`config.mk`:
```
export PLATFORM = asap7
export DESIGN_NAME = reorder_buffer_flat
export DESIGN_NICKNAME = d
export VERILOG_FILES = /design/src/rtl/rob_pkg.sv /design/src/rtl/reorder_buffer_if.sv /design/src/rtl/rob_slot.sv /design/src/rtl/reorder_buffer.sv /design/src/flat_wrapper.sv
export SDC_FILE = /design/constraint.sdc
export NUM_CORES = 1
export LEC_CHECK = 0
export BUFFER_PORTS_ARGS = -buffer_cell BUFx2_ASAP7_75t_R
export CORE_MARGIN = 0.5
export CORE_UTILIZATION = 30
export CORNER = WC
export DETAILED_ROUTE_END_ITERATION = 8
export PLACE_DENSITY = 0.45
export SLEW_MARGIN = 30
export SYNTH_ARGS = -nofsm -noshare
export SYNTH_HDL_FRONTEND = slang
export SYNTH_SLANG_ARGS = --single-unit
```
`constraint.sdc`:
```
# times in ps, capacitances in fF
create_clock -name clk -period 4200 [get_ports clk]
set_clock_uncertainty 5 [all_clocks]
set_input_delay 420 -clock clk [delete_from_list [all_inputs] [get_ports clk]]
set_output_delay 420 -clock clk [all_outputs]
set_load 10 [all_outputs]
```
`src/rtl/rob_pkg.sv`:
```
// Shared definitions for the reorder buffer.
// Entry state encoding and destination field position.
package rob_pkg;

   localparam logic [1:0] ST_FREE = 2'd0;
   localparam logic [1:0] ST_WAIT = 2'd1;
   localparam logic [1:0] ST_DONE = 2'd2;

   localparam int DEST_LSB = 7;
   localparam int DEST_MSB = 11;

endpackage

```
`src/rtl/reorder_buffer_if.sv`:
```
// Allocation, CDB, flush, commit and status bundle.
// The ROB sits on the slave side.
interface reorder_buffer_if #(
   parameter int DEPTH   = 8,
   parameter int DATA_W  = 32,
   parameter int TAG_W   = 4,
   parameter int INSTR_W = 32
);

   localparam int PTR_W = $clog2(DEPTH);

   logic               alloc_valid;
   logic               alloc_ready;
   logic [INSTR_W-1:0] alloc_instr;
   logic [TAG_W-1:0]   alloc_tag;
   logic [PTR_W-1:0]   alloc_idx;
   logic               cdb_valid;
   logic [TAG_W-1:0]   cdb_tag;
   logic [DATA_W-1:0]  cdb_value;
   logic               flush;
   logic               commit_valid;
   logic               commit_we;
   logic [4:0]         commit_dest;
   logic [DATA_W-1:0]  commit_value;
   logic               full;
   logic               empty;
   logic [PTR_W:0]     count;

   modport master (
      output alloc_valid, alloc_instr, alloc_tag,
      output cdb_valid, cdb_tag, cdb_value, flush,
      input  alloc_ready, alloc_idx,
      input  commit_valid, commit_we,
      input  commit_dest, commit_value,
      input  full, empty, count
   );

   modport slave (
      input  alloc_valid, alloc_instr, alloc_tag,
      input  cdb_valid, cdb_tag, cdb_value, flush,
      output alloc_ready, alloc_idx,
      output commit_valid, commit_we,
      output commit_dest, commit_value,
      output full, empty, count
   );

endinterface

```
`src/rtl/rob_slot.sv`:
```
// One reorder buffer entry: state, instr, tag, value.
// Snoops the CDB and captures on a tag match while waiting.
module rob_slot
   import rob_pkg::*;
#(
   parameter int DATA_W  = 32,
   parameter int TAG_W   = 4,
   parameter int INSTR_W = 32
) (
   input  logic               clk,
   input  logic               rst,
   input  logic               alloc_we,
   input  logic [INSTR_W-1:0] alloc_instr,
   input  logic [TAG_W-1:0]   alloc_tag,
   input  logic               cdb_valid,
   input  logic [TAG_W-1:0]   cdb_tag,
   input  logic [DATA_W-1:0]  cdb_value,
   input  logic               clear,
   output logic [1:0]         state,
   output logic [TAG_W-1:0]   tag,
   output logic [DATA_W-1:0]  value,
   output logic [4:0]         dest
);

   logic [1:0]         state_q;
   logic [INSTR_W-1:0] instr_q;
   logic [TAG_W-1:0]   tag_q;
   logic [DATA_W-1:0]  value_q;
   logic               match;
   logic               instr_unused;

   assign match = cdb_valid
               && (state_q == ST_WAIT)
               && (tag_q == cdb_tag);

   // Entry lifecycle; clear wins so a retiring bypass entry frees.
   always_ff @(posedge clk or posedge rst) begin
      if (rst) begin
         state_q <= ST_FREE;
         instr_q <= '0;
         tag_q   <= '0;
         value_q <= '0;
      end else if (clear) begin
         state_q <= ST_FREE;
         instr_q <= '0;
         tag_q   <= '0;
         value_q <= '0;
      end else if (alloc_we) begin
         state_q <= ST_WAIT;
         instr_q <= alloc_instr;
         tag_q   <= alloc_tag;
         value_q <= '0;
      end else if (match) begin
         state_q <= ST_DONE;
         value_q <= cdb_value;
      end
   end

   assign state = state_q;
   assign tag   = tag_q;
   assign value = value_q;
   assign dest  = instr_q[DEST_MSB:DEST_LSB];

   assign instr_unused = ^{instr_q[INSTR_W-1:DEST_MSB+1],
                           instr_q[DEST_LSB-1:0]};

endmodule

```
`src/rtl/reorder_buffer.sv`:
```
// Circular reorder buffer with CDB capture and in-order commit.
// Head/tail/count and commit muxing; entries live in rob_slot.
module reorder_buffer
   import rob_pkg::*;
#(
   parameter int DEPTH   = 8,
   parameter int DATA_W  = 32,
   parameter int TAG_W   = 4,
   parameter int INSTR_W = 32
) (
   input  logic             clk,
   input  logic             rst,
   reorder_buffer_if.slave  bus
);

   localparam int PTR_W = $clog2(DEPTH);
   localparam logic [PTR_W:0] CNT_MAX = (PTR_W+1)'(DEPTH);

   logic [PTR_W-1:0]  head;
   logic [PTR_W-1:0]  tail;
   logic [PTR_W:0]    cnt;

   logic [1:0]        st  [DEPTH];
   logic [TAG_W-1:0]  tg  [DEPTH];
   logic [DATA_W-1:0] val [DEPTH];
   logic [4:0]        dst [DEPTH];
   logic [DEPTH-1:0]  wr;
   logic [DEPTH-1:0]  clr;

   logic              full;
   logic              bypass;
   logic              commit_fire;
   logic              alloc_fire;
   logic [4:0]        c_dest;
   logic [DATA_W-1:0] c_value;

   assign full = (cnt == CNT_MAX);

   // Head retirement decision, CDB bypass and output gating.
   always_comb begin
      bypass      = 1'b0;
      commit_fire = 1'b0;
      c_dest      = '0;
      c_value     = '0;
      bypass = (st[head] == ST_WAIT)
            && bus.cdb_valid
            && (tg[head] == bus.cdb_tag);
      commit_fire = ((st[head] == ST_DONE) || bypass)
                 && !bus.flush;
      if (commit_fire) begin
         c_dest  = dst[head];
         c_value = bypass ? bus.cdb_value : val[head];
      end
   end

   assign alloc_fire = bus.alloc_valid && !full && !bus.flush;

   for (genvar i = 0; i < DEPTH; i++) begin : g_slot
      assign wr[i]  = alloc_fire && (tail == PTR_W'(i));
      assign clr[i] = bus.flush
                   || (commit_fire && (head == PTR_W'(i)));

      rob_slot #(
         .DATA_W  (DATA_W),
         .TAG_W   (TAG_W),
         .INSTR_W (INSTR_W)
      ) u_slot (
         .clk         (clk),
         .rst         (rst),
         .alloc_we    (wr[i]),
         .alloc_instr (bus.alloc_instr),
         .alloc_tag   (bus.alloc_tag),
         .cdb_valid   (bus.cdb_valid),
         .cdb_tag     (bus.cdb_tag),
         .cdb_value   (bus.cdb_value),
         .clear       (clr[i]),
         .state       (st[i]),
         .tag         (tg[i]),
         .value       (val[i]),
         .dest        (dst[i])
      );
   end

   // Pointers and occupancy; flush returns to the reset layout.
   always_ff @(posedge clk or posedge rst) begin
      if (rst) begin
         head <= '0;
         tail <= '0;
         cnt  <= '0;
      end else if (bus.flush) begin
         head <= '0;
         tail <= '0;
         cnt  <= '0;
      end else begin
         if (commit_fire) head <= head + 1'b1;
         if (alloc_fire)  tail <= tail + 1'b1;
         cnt <= cnt
              + (PTR_W+1)'(alloc_fire)
              - (PTR_W+1)'(commit_fire);
      end
   end

   assign bus.alloc_ready  = !full;
   assign bus.alloc_idx    = tail;
   assign bus.commit_valid = commit_fire;
   assign bus.commit_we    = commit_fire && (c_dest != 5'd0);
   assign bus.commit_dest  = c_dest;
   assign bus.commit_value = c_value;
   assign bus.full         = full;
   assign bus.empty        = (cnt == '0);
   assign bus.count        = cnt;

endmodule

```
`src/flat_wrapper.sv`:
```
// flat-port wrapper written by rule: the top's interface ports become plain ports
module reorder_buffer_flat import rob_pkg::*;
#(
   parameter int DEPTH   = 8,
   parameter int DATA_W  = 32,
   parameter int TAG_W   = 4,
   parameter int INSTR_W = 32
)
  (clk, rst, bus_alloc_valid, bus_alloc_instr, bus_alloc_tag, bus_cdb_valid, bus_cdb_tag, bus_cdb_value, bus_flush, bus_alloc_ready, bus_alloc_idx, bus_commit_valid, bus_commit_we, bus_commit_dest, bus_commit_value, bus_full, bus_empty, bus_count);
  reorder_buffer_if #(.DEPTH(DEPTH), .DATA_W(DATA_W), .TAG_W(TAG_W), .INSTR_W(INSTR_W)) bus_i ();
  input  logic clk;
  input  logic rst;
  input wire logic [$bits(bus_i.alloc_valid)-1:0] bus_alloc_valid;
  input wire logic [$bits(bus_i.alloc_instr)-1:0] bus_alloc_instr;
  input wire logic [$bits(bus_i.alloc_tag)-1:0] bus_alloc_tag;
  input wire logic [$bits(bus_i.cdb_valid)-1:0] bus_cdb_valid;
  input wire logic [$bits(bus_i.cdb_tag)-1:0] bus_cdb_tag;
  input wire logic [$bits(bus_i.cdb_value)-1:0] bus_cdb_value;
  input wire logic [$bits(bus_i.flush)-1:0] bus_flush;
  output wire logic [$bits(bus_i.alloc_ready)-1:0] bus_alloc_ready;
  output wire logic [$bits(bus_i.alloc_idx)-1:0] bus_alloc_idx;
  output wire logic [$bits(bus_i.commit_valid)-1:0] bus_commit_valid;
  output wire logic [$bits(bus_i.commit_we)-1:0] bus_commit_we;
  output wire logic [$bits(bus_i.commit_dest)-1:0] bus_commit_dest;
  output wire logic [$bits(bus_i.commit_value)-1:0] bus_commit_value;
  output wire logic [$bits(bus_i.full)-1:0] bus_full;
  output wire logic [$bits(bus_i.empty)-1:0] bus_empty;
  output wire logic [$bits(bus_i.count)-1:0] bus_count;
  assign bus_i.alloc_valid = bus_alloc_valid;
  assign bus_i.alloc_instr = bus_alloc_instr;
  assign bus_i.alloc_tag = bus_alloc_tag;
  assign bus_i.cdb_valid = bus_cdb_valid;
  assign bus_i.cdb_tag = bus_cdb_tag;
  assign bus_i.cdb_value = bus_cdb_value;
  assign bus_i.flush = bus_flush;
  assign bus_alloc_ready = bus_i.alloc_ready;
  assign bus_alloc_idx = bus_i.alloc_idx;
  assign bus_commit_valid = bus_i.commit_valid;
  assign bus_commit_we = bus_i.commit_we;
  assign bus_commit_dest = bus_i.commit_dest;
  assign bus_commit_value = bus_i.commit_value;
  assign bus_full = bus_i.full;
  assign bus_empty = bus_i.empty;
  assign bus_count = bus_i.count;
  reorder_buffer #(.DEPTH(DEPTH), .DATA_W(DATA_W), .TAG_W(TAG_W), .INSTR_W(INSTR_W)) u_core (.clk(clk), .rst(rst), .bus(bus_i));
endmodule
```
==> results of run 1 <==
==> worst reg2reg max path, stage by stage, from the launching register on <==
cell,delay [ps]
DFFASRHQNx1,165
BUFx2,117
INVx2,98
AO21x1,56
AO221x1,69
OAI21x1,28
AND5x1,67
AO31x2,37
BUFx2,93
AOI211x1,69
BUFx3,51
BUFx2,83
OA211x2,99
==> layer usage <==
metal  global-route usage, %  routed length (um)  up-vias
M7                         0                   0        -
M5                      1.34                 196        0
M6                         0                   0        0
M2                      21.5                3450    13100
M3                      18.2                4130     1157
M1                         -                   -     7648
M4                      1.63                 617      119
==> power groups by stage <==
stage / Clock, mW / Combinational (mW) / Sequential, mW
3_5_place_dp: 0 / 0.0462 / 0.0484
3_3_place_gp: 0 / 0.0456 / 0.0484
2_1_floorplan: 0 / 0.0381 / 0.0482
6_report: 0.0677 / 0.0474 / 0.0474
4_1_cts: 0.0690 / 0.0463 / 0.0474
5_1_grt: 0.0714 / 0.0499 / 0.0474
==> layout make-up <==
class	instances	share of cell area (%)
timing repair buffer	170	5.41
tap	301	2.62
multi-input combinational	1341	41.0
tie	354	4.63
clock buffer	37	2.82
clock inverter	7	0.257
sequential	354	40.1
inverter	239	3.18
==> cell families after synthesis <==
group | share of synthesized area, %
compound gates | 21.4
other cells | 0.0137
simple gates | 19.5
buf+inv | 14.8
xor+xnor | 2.12
fa+ha+maj | 0.0641
flops | 42.1
==> worst min-delay path by stage <==
stage	endpoint	slack, ps	cells after the start	from
2_1_floorplan	u_core.g_slot[1].u_slot.state[1]$_DFFE_PP0P_	78	1	u_core.g_slot[1].u_slot.state[1]$_DFFE_PP0P_
3_3_place_gp	u_core.g_slot[1].u_slot.state[1]$_DFFE_PP0P_	84	1	u_core.g_slot[1].u_slot.state[1]$_DFFE_PP0P_
3_5_place_dp	u_core.g_slot[1].u_slot.state[1]$_DFFE_PP0P_	84	1	u_core.g_slot[1].u_slot.state[1]$_DFFE_PP0P_
4_1_cts	u_core.g_slot[1].u_slot.state[1]$_DFFE_PP0P_	84	1	u_core.g_slot[1].u_slot.state[1]$_DFFE_PP0P_
5_1_grt	u_core.g_slot[1].u_slot.state[1]$_DFFE_PP0P_	86	1	u_core.g_slot[1].u_slot.state[1]$_DFFE_PP0P_
6_report	u_core.g_slot[1].u_slot.state[1]$_DFFE_PP0P_	84	1	u_core.g_slot[1].u_slot.state[1]$_DFFE_PP0P_
==> Yosys cell counts, types with 3 or more instances <==
cell type,instances,area [sq um]
AND2x2,103,9.01
AND3x1,62,5.42
AND4x1,11,1.12
AO21x1,66,5.77
AO22x1,18,2.36
AO32x1,60,7.00
AOI211x1,10,1.75
AOI21x1,4,0.467
AOI22x1,3,0.437
BUFx2,427,31.1
BUFx3,4,0.350
BUFx6f,35,5.10
DFFASRHQNx1,354,134
INVx1,238,10.4
NAND2x1,356,31.1
NOR2x1,45,3.94
OA211x2,375,43.7
OA21x2,46,4.69
OAI21x1,3,0.350
OR2x2,35,3.06
OR3x1,79,6.91
OR4x1,9,0.919
OR5x1,3,0.350
XNOR2x2,25,4.01
XOR2x2,17,2.73
==> stage by stage <==
step | setup WS (ps) | hold WS [ps] | std cells
after floorplan | 2044 | 78.4 | 2754
after global placement | 2778 | 84.5 | 2730
after detailed placement | 2819 | 84.3 | 2741
after CTS | 2671 | 84.5 | 2785
after global routing | 2623 | 86.0 | 2803
final | 2677 | 84.0 | 2803
==> sequential cells by signal, summed over array words and instances, names as in the netlist <==
register / cells
u_core.g_slot.u_slot.value: 256
u_core.g_slot.u_slot.instr_q: 40
u_core.g_slot.u_slot.tag: 32
u_core.g_slot.u_slot.state: 16
u_core.bus.count: 4
u_core.bus.alloc_idx: 3
u_core.head: 3
==> run_results.csv, run 1 <==
group,metric,value,unit
run_status,run_status,"finished clean",
cells_and_area,ff_latch_area,134,sq um
global_route,overflow,0,
power,seq_power_share,29.2,%
place,placed_cell_area,319,sq um
sta,final_hold_viol_count,0,
power,p_sw_share,37.4,%
clock_network,root_buffer,"BUFx8",
yosys,syn_area_per_cell,0.133,sq um
sta,slew_viol_final,0,
yosys,synthesis.instances,2401,
setup_path,cp.arrival,1098,ps
sta,rsz0062_at_grt,"no",
cells_and_area,areaGrowthSynthToFinish,5.10,%
power,p_clk_share,41.7,%
setup_path,crit_fanout,22,
clock_network,clk_latency,139,ps
sta,setup_viol,0,
setup_path,crit_required,3775,ps
setup_path,crit_top_cell,"BUFx2",
detailed_routing,vias,22100,
detailed_routing,drt_wl_total,8400,um
cells_and_area,fin_area,335,sq um
die,dieArea,1130,sq um
sta,tns,0,ps
cells_and_area,final_common_cell,"OA211x2",
clock_network,hold_buffers,0,
power,power_leakage,4100,nW
die,row_count,120,
setup_path,cp-start-kind,"flip-flop",
place,placement.io_buffers,98,
yosys,ys_warn_count,1,
power,combPwrFrac,29.2,%
cells_and_area,fin_nets,2562,
yosys,synth_top_flop_cell,"DFFASRHQNx1",
clock_network,cts_buffers,24,
die,start_util,30.2,%
sta,post-route-min-period,1523,ps
place,gp_congestion,0.561,
setup_path,slowest_stage,"DFFASRHQNx1",
clock_network,cts_setup_buffers,0,
global_route,grt_pass1_vias,19500,
global_route,grt_max_degree,79,
sta,fin_crit_sh,36.3,%
die,fp.dieW,33.6,um
cells_and_area,mostFrequentLayoutCells,"375 x OA211x2, 356 x NAND2x1, 354 x DFFASRHQNx1, 354 x TIEHIx1, 232 x INVx1",
detailed_routing,wl_per_cell,3.00,um
detailed_routing,vias_per_cell,7.87,
yosys,seq_area_frac_synth,42.1,%
setup_path,rr_worst_depth,12,
sta,worst_pin_slew,222,ps
setup_path,max_stage_delay,165,ps
cells_and_area,multi_input_area,137,sq um
run,drv_cap,0,
power,power.net_switching,0.0609,mW
sta,relSlewSlack,30.7,%
power,vdd_drop_max,367,uV
sta,max_freq,657,MHz
die,die_h,33.6,um
setup_path,crit_buf_inv,4,
setup_path,cp_num_cells,11,
setup_path,startpoint,"u_core.head[1]$_DFFE_PP0P_",
clock_network,clkTransAtPathRegs,23,ps
die,core,1050,sq um
setup_path,path_cells,"BUFx2 -> INVx2 -> AO21x1 -> AO221x1 -> OAI21x1 -> AND5x1 -> AO31x2 -> AND2x2 -> BUFx2 -> OA21x2 -> BUFx2",
min_path,holdCritPathClass,"flip-flop to flip-flop",
clock_network,ctsLongestPathBuffers,3,
power,power,0.163,mW
detailed_routing,antenna_left,0,
power,power_density,486,nW/um^2
detailed_routing,drc_errors,0,
clock_network,ctsHtreeMaxLevel,1,
clock_network,clock_sinks,354,
setup_path,r2r_setup_slack,3142,ps
global_route,grt_use_total,8.77,%
cells_and_area,n_antenna_cell,0,
setup_path,path_class,"flip-flop to output pin",
die,io_pins,126,
detailed_routing,dr.first_iter.drc_count,556,
setup_path,r2r_start,"u_core.head[1]$_DFFE_PP0P_",
clock_network,postCtsResizedCells,0,
setup_path,cp_top_family,"buffers and inverters",
global_route,grt_pass1_wl,12200,um
detailed_routing,first_pass_iters,4,
cells_and_area,fillers,4949,
yosys,ys_async_sr_fraction,100,%
cells_and_area,drive_gt1_share,33.1,%
setup_path,timing.rr.end,"u_core.g_slot[5].u_slot.value[18]$_DFFE_PP0P_",
place,dpl.hpwl,4990,um
setup_path,cp-end-kind,"output pin",
cells_and_area,postLayoutCoreUtil,31.8,%
yosys,yosysUniqueCellTypes,38,
setup_path,crit_path_end,"bus_commit_value[30]",
clock_network,cts_tree,"built",
yosys,syn_area,318,sq um
yosys,ys_ff_latch,354,
power,intPower,0.0976,mW
(Power assumes the default switching activity.)
==> inputs of run 2 (changes only) <==
ABC_AREA = 1   (was not set)
clock period = 1480 ps   (was 4200 ps; I/O delays follow)
==> run 2 against run 1 <==
Against the previous run:
- hold slack got worse by 64 ps
- count of clock-buffer cells in the layout is 10 lower
- synthesized area fell by 11%
- core utilization increased by 2.9 points
- combinational power up 14%
- first-iteration DRC count up 14%
- routed wire length is 2.0% higher
- cell count is 7.1% lower
- setup slack worse by 2400 ps
- critical endpoint is now bus_commit_we
- sequential power grew to 2.6 times the previous value
- largest cell class is now registers
==> run_results.csv, run 2 <==
group,metric,value,unit
global_route,grt_max_degree,79,
power,power_leakage,3530,nW
die,start_util,30.2,%
clock_network,cts_tree,"built",
cells_and_area,drive_gt1_share,19.4,%
clock_network,clock_sinks,354,
power,power.net_switching,0.126,mW
setup_path,timing.rr.end,"u_core.g_slot[4].u_slot.value[1]$_DFFE_PP0P_",
place,place_ws,388,ps
sta,worst_pin_slew,216,ps
detailed_routing,drc_errors,0,
die,row_count,113,
global_route,grt_pass1_vias,18200,
place,gp_congestion,0.557,
detailed_routing,drt_wl_total,8570,um
detailed_routing,vias,20700,
detailed_routing,wl_per_cell,3.29,um
setup_path,rr_worst_depth,14,
die,die_h,31.7,um
yosys,synth_commonest_cells,"354 x DFFASRHQNx1, 290 x INVx1, 283 x OAI22x1",
setup_path,r2r_start,"u_core.head[1]$_DFFE_PP0P_",
yosys,ys_top_cells_by_area,"DFFASRHQNx1 48%, OAI22x1 15%, OA21x2 5.6%",
yosys,yosys.cell_count.top_type,"DFFASRHQNx1",
sta,post-route-min-period,1243,ps
die,io_pins,126,
power,combPwrFrac,15.4,%
cells_and_area,mostFrequentLayoutCells,"354 x DFFASRHQNx1, 354 x TIEHIx1, 287 x INVx1",
cells_and_area,largest_reg_flops,256,
clock_network,ctsHtreeMaxLevel,1,
clock_network,root_buffer,"BUFx8",
setup_path,crit_required,1327,ps
setup_path,r2r_setup_slack,417,ps
global_route,grt_use_total,10.1,%
place,placed_cell_area,311,sq um
power,seq_power_share,35.7,%
power,vdd_drop_max,696,uV
detailed_routing,wl_m2,3470,um
detailed_routing,dr_wl_m4,711,um
sta,max_freq,805,MHz
sta,relSlewSlack,32.5,%
clock_network,cts_setup_buffers,0,
cells_and_area,fin_nets,2385,
die,dieArea,1000,sq um
yosys,yosysUniqueCellTypes,34,
yosys,synthesis.instances,1881,
setup_path,path_class,"flip-flop to output pin",
detailed_routing,routed-wl-m3,4240,um
place,dpl.hpwl,5400,um
run,drv_cap,0,
cells_and_area,n_antenna_cell,0,
power,p_clk_share,48.9,%
yosys,seq_area_frac_synth,47.6,%
clock_network,postCtsResizedCells,0,
clock_network,ctsLongestPathBuffers,3,
power,power,0.351,mW
sta,fin_crit_sh,84.0,%
yosys,ys_async_sr_fraction,100,%
detailed_routing,vias_per_cell,7.94,
yosys,syn_area_per_cell,0.150,sq um
detailed_routing,first_pass_iters,4,
sta,fin_ws,237,ps
cells_and_area,areaGrowthSynthToFinish,14.9,%
die,core,934,sq um
yosys,yosysTopAreaCellShare,47.6,%
global_route,grt_pass1_wl,12200,um
sta,rsz0062_at_grt,"no",
place,placement.io_buffers,98,
detailed_routing,antenna_left,0,
clock_network,hold_buffers,0,
global_route,overflow,0,
yosys,ys_ff_latch,354,
sta,slew_viol_final,0,
yosys,synth_top_flop_cell,"DFFASRHQNx1",
sta,setup_viol,0,
clock_network,clkTransAtPathRegs,24,ps
yosys,synth_largest_area_cell,"DFFASRHQNx1",
sta,tns,0,ps
power,p_sw_share,35.9,%
yosys,syn_area,282,sq um
setup_path,cp-end-kind,"output pin",
detailed_routing,dr.first_iter.drc_count,633,
sta,worst_hold_slack,19.8,ps
power,power_density,1080,nW/um^2
die,fp.dieW,31.7,um
cells_and_area,fin_area,324,sq um
run_status,run_status,"finished clean",
setup_path,crit_fanout,16,
setup_path,cp.arrival,1090,ps
min_path,holdCritPathClass,"input port to async pin",
sta,final_hold_viol_count,0,
clock_network,clk_latency,137,ps
yosys,ys_warn_count,1,
clock_network,cts_buffers,23,
setup_path,cp-start-kind,"flip-flop",
power,intPower,0.221,mW
## run 2: cell types whose count changed after synthesis, sizes merged, moves of 71 or more
cell / previous run / this run
AND3: 62 / 147
OAI22: 0 / 283
BUF: 466 / 139
OA211: 375 / 4
AO21: 66 / 137
OR3: 79 / 2
AND2: 103 / 23
NAND2: 356 / 44
OA21: 46 / 156
## run 2: through the flow
step                      instances  utilization [%]
after global placement         2522             32.8
after detailed placement       2547             33.3
after floorplan                2234                -
after CTS                      2587             34.3
final                          2605             34.7
after global routing           2605             34.7
## run 2: worst max-delay path by stage
stage	start	end	slack (ps)	cells after the start
after floorplan	rst	u_core.bus.alloc_idx[0]$_DFFE_PP0P_	475	1
after global placement	u_core.head[1]$_DFFE_PP0P_	bus_commit_we	388	14
after detailed placement	u_core.head[1]$_DFFE_PP0P_	bus_commit_we	388	14
after CTS	u_core.head[1]$_DFFE_PP0P_	bus_commit_we	234	14
after global routing	u_core.head[1]$_DFFE_PP0P_	bus_commit_we	198	14
final	u_core.head[1]$_DFFE_PP0P_	bus_commit_we	237	14
## run 2: per-layer routing
layer  vias up  share of wire [%]  track usage [%]
M5           2                1.7             1.31
M7           -                  0                0
M3        1204                 50             20.9
M4         102                8.3             2.05
M2       12300                 40             24.9
M1        7019                  -                -
M6           0                  0                0
## run 2: power by group through the flow
stage                     combinational [mW]  sequential, mW  clock (mW)
after global routing                  0.0567           0.125       0.181
after floorplan                       0.0391           0.128           0
after detailed placement              0.0517           0.128           0
after CTS                             0.0518           0.125       0.174
final                                 0.0539           0.125       0.171
after global placement                0.0498           0.128           0
## run 2: final cells by class
| class | instances | area, sq um |
|---|---|---|
| fillers | 4440 | 610 |
| flip-flops and latches | 354 | 134 |
| multi-input cells | 1093 | 124 |
| repair buffers | 187 | 20.0 |
| tie cells | 354 | 15.5 |
| inverters | 294 | 13.1 |
| well taps | 283 | 8.25 |
| clock buffers | 27 | 7.33 |
| clock inverters | 13 | 1.62 |
## run 2: worst max-delay path, stage by stage, from the launching register on
cell,delay (ps)
DFFASRHQNx1,105
BUFx2,98
NOR2x1,96
BUFx2,80
AOI22x1,31
AOI21x1,25
NOR2x1,38
NAND2x1,32
NOR3x1,33
AOI21x1,77
NOR2x1,114
INVx1,69
AOI21x1,25
OR4x1,57
BUFx2,56
## run 2: kinds of logic (layout without fill, tap and decap cells)
kind of cell               after synthesis  after routing  share of synthesized area, %
and+or+nand+nor                        323            323                          10.6
other                                    1            354                        0.0155
buffers and inverters                  433            521                          8.37
xor gates and xnor gates                28             28                          1.59
DFF                                    354            354                          47.6
adders and majority gates                1              1                        0.0724
AOI/OAI and AO/OA                      741            741                          31.8
